===== config.mk =====
export PLATFORM = asap7
export DESIGN_NAME = ethernet_udp_frame_serializer
export DESIGN_NICKNAME = d
export VERILOG_FILES = /design/src/rtl/ethernet_tx_pkg.sv /design/src/rtl/ethernet_ifg_counter.sv /design/src/rtl/ethernet_udp_frame_serializer.sv
export SDC_FILE = /design/constraint.sdc
export NUM_CORES = 2
export LEC_CHECK = 0
export CAP_MARGIN = 20
export CELL_PAD_IN_SITES_DETAIL_PLACEMENT = 0
export CELL_PAD_IN_SITES_GLOBAL_PLACEMENT = 1
export CORE_UTILIZATION = 45
export CORNER = WC
export CTS_CLUSTER_DIAMETER = 30
export DETAILED_ROUTE_END_ITERATION = 12
export DONT_BUFFER_PORTS = 1
export PLACE_DENSITY_LB_ADDON = 0.2
export SKIP_CTS_REPAIR_TIMING = 1
export SYNTH_ARGS = -nofsm -noshare
export SYNTH_HDL_FRONTEND = slang
export SYNTH_SLANG_ARGS = --single-unit

===== constraint.sdc =====
# times in ps, capacitances in fF
create_clock -name i_clk -period 896 [get_ports i_clk]
set_input_delay 89.6 -clock i_clk [delete_from_list [all_inputs] [get_ports i_clk]]
set_output_delay 89.6 -clock i_clk [all_outputs]
set_load 0.5 [all_outputs]

===== src/rtl/ethernet_tx_pkg.sv =====
// Shared definitions for the Ethernet/UDP transmit path: serializer state
// encoding and the default frame-geometry constants.
package ethernet_tx_pkg;

   typedef enum logic [2:0] {
      ST_IDLE    = 3'd0,
      ST_HEAD    = 3'd1,
      ST_PAYLOAD = 3'd2,
      ST_PAD     = 3'd3,
      ST_GAP     = 3'd4
   } tx_state_t;

   localparam int DEF_HEAD_BYTES      = 42;
   localparam int DEF_MIN_FRAME_BYTES = 60;
   localparam int DEF_IFG_CYCLES      = 12;

   function automatic int max_int(input int a, input int b);
      return (a > b) ? a : b;
   endfunction

endpackage


===== src/rtl/ethernet_ifg_counter.sv =====
// Inter-frame gap down-counter: loaded on the last byte of a frame, o_done
// rises once the requested number of idle cycles has elapsed.
module ethernet_ifg_counter #(
   parameter int IFG_CYCLES = 12
)(
   input  logic i_clk,
   input  logic i_reset_n,
   input  logic i_load,
   output logic o_done
);
   localparam int            W        = (IFG_CYCLES > 1) ? $clog2(IFG_CYCLES) : 1;
   localparam logic [W-1:0]  LOAD_VAL = (IFG_CYCLES > 1) ? W'(IFG_CYCLES - 1) : '0;

   logic [W-1:0] r_cnt;

   // Count down to zero; the serializer leaves GAP on the edge that sees zero.
   always_ff @(posedge i_clk or negedge i_reset_n) begin
      if (!i_reset_n) begin
         r_cnt <= '0;
      end else if (i_load) begin
         r_cnt <= LOAD_VAL;
      end else if (r_cnt != '0) begin
         r_cnt <= r_cnt - W'(1);
      end
   end

   assign o_done = (r_cnt == '0);

endmodule


===== src/rtl/ethernet_udp_frame_serializer.sv =====
// Byte-serial transmitter for a header + payload frame with minimum-length
// zero padding, downstream back-pressure and a forced inter-frame gap.
module ethernet_udp_frame_serializer
   import ethernet_tx_pkg::*;
#(
   parameter int HEAD_BYTES        = DEF_HEAD_BYTES,
   parameter int MAX_PAYLOAD_BYTES = 63,
   parameter int SIZE_W            = 16,
   parameter int MIN_FRAME_BYTES   = DEF_MIN_FRAME_BYTES,
   parameter int IFG_CYCLES        = DEF_IFG_CYCLES
)(
   input  logic                           i_clk,
   input  logic                           i_reset_n,
   input  logic [HEAD_BYTES*8-1:0]        i_head,
   input  logic [MAX_PAYLOAD_BYTES*8-1:0] i_payload,
   input  logic [SIZE_W-1:0]              i_payload_size,
   input  logic                           i_valid,
   output logic                           o_ready,
   input  logic                           i_tx_ready,
   output logic [7:0]                     o_word,
   output logic                           o_valid,
   output logic                           o_sof,
   output logic                           o_eof,
   output logic                           o_size_err,
   output logic                           o_busy
);
   localparam int HB    = HEAD_BYTES * 8;
   localparam int PB    = MAX_PAYLOAD_BYTES * 8;
   localparam int CNT_W = $clog2(HEAD_BYTES + max_int(MAX_PAYLOAD_BYTES, MIN_FRAME_BYTES) + 1);

   localparam logic [CNT_W-1:0]  HEAD_CNT = CNT_W'(HEAD_BYTES);
   localparam logic [CNT_W-1:0]  MIN_CNT  = CNT_W'(MIN_FRAME_BYTES);
   localparam logic [CNT_W-1:0]  MAXP_CNT = CNT_W'(MAX_PAYLOAD_BYTES);
   localparam logic [SIZE_W-1:0] MAXP_SZ  = SIZE_W'(MAX_PAYLOAD_BYTES);

   tx_state_t        r_state;
   logic [HB-1:0]    r_head;
   logic [PB-1:0]    r_payload;
   logic [CNT_W-1:0] r_size;
   logic [CNT_W-1:0] r_len;
   logic [CNT_W-1:0] r_idx;
   logic [7:0]       r_word;
   logic             r_valid;
   logic             r_sof;
   logic             r_eof;
   logic             r_size_err;
   logic             r_busy;
   logic             r_ready;

   logic             w_size_over;
   logic [CNT_W-1:0] w_size_clamp;
   logic [CNT_W-1:0] w_hs;
   logic [CNT_W-1:0] w_len;
   logic [CNT_W-1:0] w_next_idx;
   logic [CNT_W-1:0] w_data_end;
   logic             w_adv;
   logic             w_last;
   logic             w_ifg_load;
   logic             w_ifg_done;

   // Frame length is fixed at acceptance: header + clamped payload, raised to the minimum.
   always_comb begin
      w_size_over  = (i_payload_size > MAXP_SZ);
      w_size_clamp = w_size_over ? MAXP_CNT : CNT_W'(i_payload_size);
      w_hs         = HEAD_CNT + w_size_clamp;
      w_len        = (w_hs < MIN_CNT) ? MIN_CNT : w_hs;
      w_adv        = r_valid & i_tx_ready;
      w_next_idx   = r_idx + CNT_W'(1);
      w_last       = (r_idx == (r_len - CNT_W'(1)));
      w_data_end   = HEAD_CNT + r_size;
      w_ifg_load   = w_adv & w_last;
   end

   ethernet_ifg_counter #(
      .IFG_CYCLES (IFG_CYCLES)
   ) u_ifg (
      .i_clk     (i_clk),
      .i_reset_n (i_reset_n),
      .i_load    (w_ifg_load),
      .o_done    (w_ifg_done)
   );

   // Frame sequencer; header and payload are shifted so the next byte is always the MS byte.
   always_ff @(posedge i_clk or negedge i_reset_n) begin
      if (!i_reset_n) begin
         r_state    <= ST_IDLE;
         r_head     <= '0;
         r_payload  <= '0;
         r_size     <= '0;
         r_len      <= '0;
         r_idx      <= '0;
         r_word     <= 8'h00;
         r_valid    <= 1'b0;
         r_sof      <= 1'b0;
         r_eof      <= 1'b0;
         r_size_err <= 1'b0;
         r_busy     <= 1'b0;
         r_ready    <= 1'b0;
      end else begin
         r_size_err <= 1'b0;
         case (r_state)
            ST_IDLE: begin
               if (i_valid && r_ready) begin
                  r_head     <= i_head << 4'd8;
                  r_payload  <= i_payload;
                  r_size     <= w_size_clamp;
                  r_len      <= w_len;
                  r_idx      <= '0;
                  r_size_err <= w_size_over;
                  r_word     <= i_head[HB-1 -: 8];
                  r_valid    <= 1'b1;
                  r_sof      <= 1'b1;
                  r_eof      <= (w_len == CNT_W'(1));
                  r_ready    <= 1'b0;
                  r_busy     <= 1'b1;
                  r_state    <= ST_HEAD;
               end else begin
                  r_ready <= 1'b1;
                  r_busy  <= 1'b0;
               end
            end
            ST_HEAD, ST_PAYLOAD, ST_PAD: begin
               if (w_adv) begin
                  r_sof <= 1'b0;
                  if (w_last) begin
                     r_word  <= 8'h00;
                     r_valid <= 1'b0;
                     r_eof   <= 1'b0;
                     r_idx   <= '0;
                     if (IFG_CYCLES > 0) begin
                        r_state <= ST_GAP;
                     end else begin
                        r_state <= ST_IDLE;
                        r_busy  <= 1'b0;
                        r_ready <= 1'b1;
                     end
                  end else begin
                     r_idx <= w_next_idx;
                     r_eof <= (w_next_idx == (r_len - CNT_W'(1)));
                     if (w_next_idx < HEAD_CNT) begin
                        r_word  <= r_head[HB-1 -: 8];
                        r_head  <= r_head << 4'd8;
                        r_state <= ST_HEAD;
                     end else if (w_next_idx < w_data_end) begin
                        r_word    <= r_payload[PB-1 -: 8];
                        r_payload <= r_payload << 4'd8;
                        r_state   <= ST_PAYLOAD;
                     end else begin
                        r_word  <= 8'h00;
                        r_state <= ST_PAD;
                     end
                  end
               end
            end
            ST_GAP: begin
               if (w_ifg_done) begin
                  r_state <= ST_IDLE;
                  r_busy  <= 1'b0;
                  r_ready <= 1'b1;
               end
            end
            default: begin
               r_state <= ST_IDLE;
               r_word  <= 8'h00;
               r_valid <= 1'b0;
               r_sof   <= 1'b0;
               r_eof   <= 1'b0;
               r_busy  <= 1'b0;
               r_ready <= 1'b0;
            end
         endcase
      end
   end

   assign o_ready    = r_ready;
   assign o_word     = r_word;
   assign o_valid    = r_valid;
   assign o_sof      = r_sof;
   assign o_eof      = r_eof;
   assign o_size_err = r_size_err;
   assign o_busy     = r_busy;

endmodule


==> results.toml <==
[run_status]
outcome = "complete, but fails checks"
violations = "hold timing, slew limit"

[final_layout]
drive_gt1_frac = 0.3535
syn2layout_area_growth_pct = 19.17
stdcell_area_sq_um = 828.8
antennaDiodeCount = 0
fin_nets = 7150
layout_commonest_cell = "BUFx2"
layout.cells.non_filler = 6697
utilization = 0.5392
final_cell_mix = "BUFx2, DFFASRHQNx1, TIEHIx1"

[floorplan]
io_pins = 874
fp.dieW_microns = 41.31
coreArea_sq_um = 1537
rows = 145
initial_core_util = 0.4525
die_area_sq_um = 1707
dieHeight_microns = 41.31

[pwr]
p_comb_frac = 0.521
switching_share = 0.3882
power_leakage_nw = 7549
clock_power_share = 0.132
vdd_drop_max_v = 0.003579
p_int_mw = 3.405
power.density_nw_per_um2 = 6731
p_sw_mw = 2.165
power_frac_seq = 0.346

[clock_tree]
cts_max_level = 2
cts.clk_slew.worst_paths_ps = 24
clk_path_buf_depth = 3
numCtsBuffers = 53
cts_tree = "built"
clk_latency_ps = 159
clockRootBuffer = "BUFx8"
cts.sinks = 873

[global_route]
grt.overflow.total = 0
grt_pass1_vias = 40740
grt_max_degree = 158
grt_first_pass_wirelength_microns = 25600
grt.total_usage = 0.1201

[synth]
synthDistinctLibCells = 38
seq_area_frac_synth = 0.4758
syn_area_per_cell_sq_um = 0.1521
ys_ff_latch = 873
syn_inst = 4573
netlist_area_sq_um = 695.5
yosysWarnings = 1

[sta]
rsz0062_at_grt = "no"
fmax_mhz = 1156
hold_viol_final = 305
maxSlewViolCount = 71
holdWs_ps = -32.96
fin_setup_tns_ps = 0
finalClockSkew_ps = 20.45
maxSlewHeadroom = -0.1140
fin_crit_ps = 865.4
finalCritPeriodShare = 0.9659
worst_pin_slew_ps = 356.5
setup_viol = 0

[drt]
wirelength_microns = 18220
drcViolationCount = 0
drt_iter0_markers = 1576
ant_nets = 0
vias = 51580
drtPass1Iterations = 6
avgViaCountPerCell = 7.701
wl_per_cell_microns = 2.721

[setup_path]
crit_fanout = 92
endpoint_kind = "register"
crit_arrival_ps = 977
worstSetupPathType = "reg -> reg"
worstPathRequired_ps = 1007
startpoint_type = "register"

[placement]
place_congestion = 0.5846
place_area_sq_um = 721.3
placedCellCount = 5474
io_buffers = 0
hpwl_microns = 12760

[job]
max_cap_viol_count = 0

[worst_hold_path]
hold_path.class = "in -> reg"
[cells in the mapped netlist, drive strengths merged]
master | number | share of area
AND2 | 22 | 0.0028
AND3 | 17 | 0.0021
AND4 | 7 | 0.0010
AND5 | 3 | 0.00050
AO21 | 529 | 0.067
AO22 | 3 | 0.00057
AO221 | 2 | 0.00042
AO31 | 2 | 0.00067
AO32 | 21 | 0.0035
AOI21 | 327 | 0.055
AOI211 | 2 | 0.00050
AOI22 | 1 | 0.00021
AOI221 | 1 | 0.00029
BUF | 455 | 0.054
DFFASRHQN | 873 | 0.48
INV | 57 | 0.0036
NAND2 | 336 | 0.042
NAND3 | 1 | 0.00023
NOR2 | 500 | 0.063
NOR3 | 1 | 0.00023
OA21 | 513 | 0.075
OA211 | 326 | 0.055
OA31 | 1 | 0.00031
OAI21 | 510 | 0.086
OAI22 | 3 | 0.00063
OR2 | 4 | 0.00050
OR3 | 20 | 0.0025
OR4 | 9 | 0.0013
OR5 | 2 | 0.00034
TIEHI | 1 | 0.000063
XNOR2 | 22 | 0.0051
XOR2 | 2 | 0.00046
[through the flow]
step	hold WS (ps)	setup WS [ps]	total power, mW
after floorplan	61.35	214.3	4.296
after global placement	61.52	93.84	4.489
after detailed placement	61.51	89.22	4.510
after CTS	-120.4	74.23	5.244
after global routing	-42.88	23.90	5.792
final	-32.96	30.60	5.578
[registers in the layout, indices dropped and copies added, names as in the netlist]
register / count
o_eof: 1
r_state: 3
o_sof: 1
r_len: 7
o_size_err: 1
r_idx: 7
o_valid: 1
u_ifg.r_cnt: 4
o_busy: 1
o_word: 8
r_payload: 504
r_size: 6
o_ready: 1
r_head: 328
[layer usage]
layer	GRT usage	vias up	share of wire	wire [microns]
M6	0	0	0	0
M7	0	-	0	0
M2	0.2757	29070	0.36	6479
M4	0.05870	678	0.12	2217
M1	-	18520	-	-
M3	0.1901	3305	0.44	7940
M5	0.08339	2	0.087	1582
[path summary, 6_finish.rpt]
path                        startpoint             end  slack (ps)  cells after the start
max                           r_len[0]     r_head[312]          31                      9
min                        i_head[114]     r_head[122]         -33                      3
max reg2reg                   r_len[0]     r_head[312]          31                      9
min reg2reg                r_head[303]     r_head[303]          82                      1
max in group asynchronous    i_reset_n  r_payload[281]         228                     11
min in group asynchronous    i_reset_n     r_head[246]          38                      6
[critical path: stages, from the launching register on]
cell	delay (ps)
DFFASRHQNx1	129
AND4x1	74
XNOR2x2	59
OR4x1	54
OR4x1	78
NOR2x2	44
AOI221x1	97
BUFx6f	79
OA211x2	118
AOI21x1	23
[power groups by stage]
stage	logic (mW)	registers, mW	clock network, mW
floorplan	2.40	1.89	0
global placement	2.54	1.95	0
detailed placement	2.56	1.95	0
CTS	2.57	1.93	0.746
global route	3.06	1.96	0.774
finish	2.91	1.93	0.738
[cells by family (layout without fill, tap and decap cells)]
kind of cell | count (synthesis) | in the layout | synth area share
AOI/OAI and AO/OA | 2241 | 2241 | 0.3440
xor gates and xnor gates | 24 | 24 | 0.005555
other | 1 | 873 | 0.00006289
and+or+nand+nor | 922 | 922 | 0.1168
buffers and inverters | 512 | 1401 | 0.05773
DFF | 873 | 873 | 0.4758
[cell type report]
| class | instances | area [sq um] |
|---|---|---|
| Tap cell | 363 | 10.59 |
| Clock buffer | 81 | 21.36 |
| Clock inverter | 18 | 1.633 |
| Inverter | 57 | 2.493 |
| Fill cell | 8203 | 708.2 |
| Timing Repair Buffer | 1245 | 99.14 |
| Multi-Input combinational cell | 3187 | 324.4 |
| Tie cell | 873 | 38.19 |
| Sequential cell | 873 | 330.9 |
Note: power is estimated with default switching activity, not from simulation.
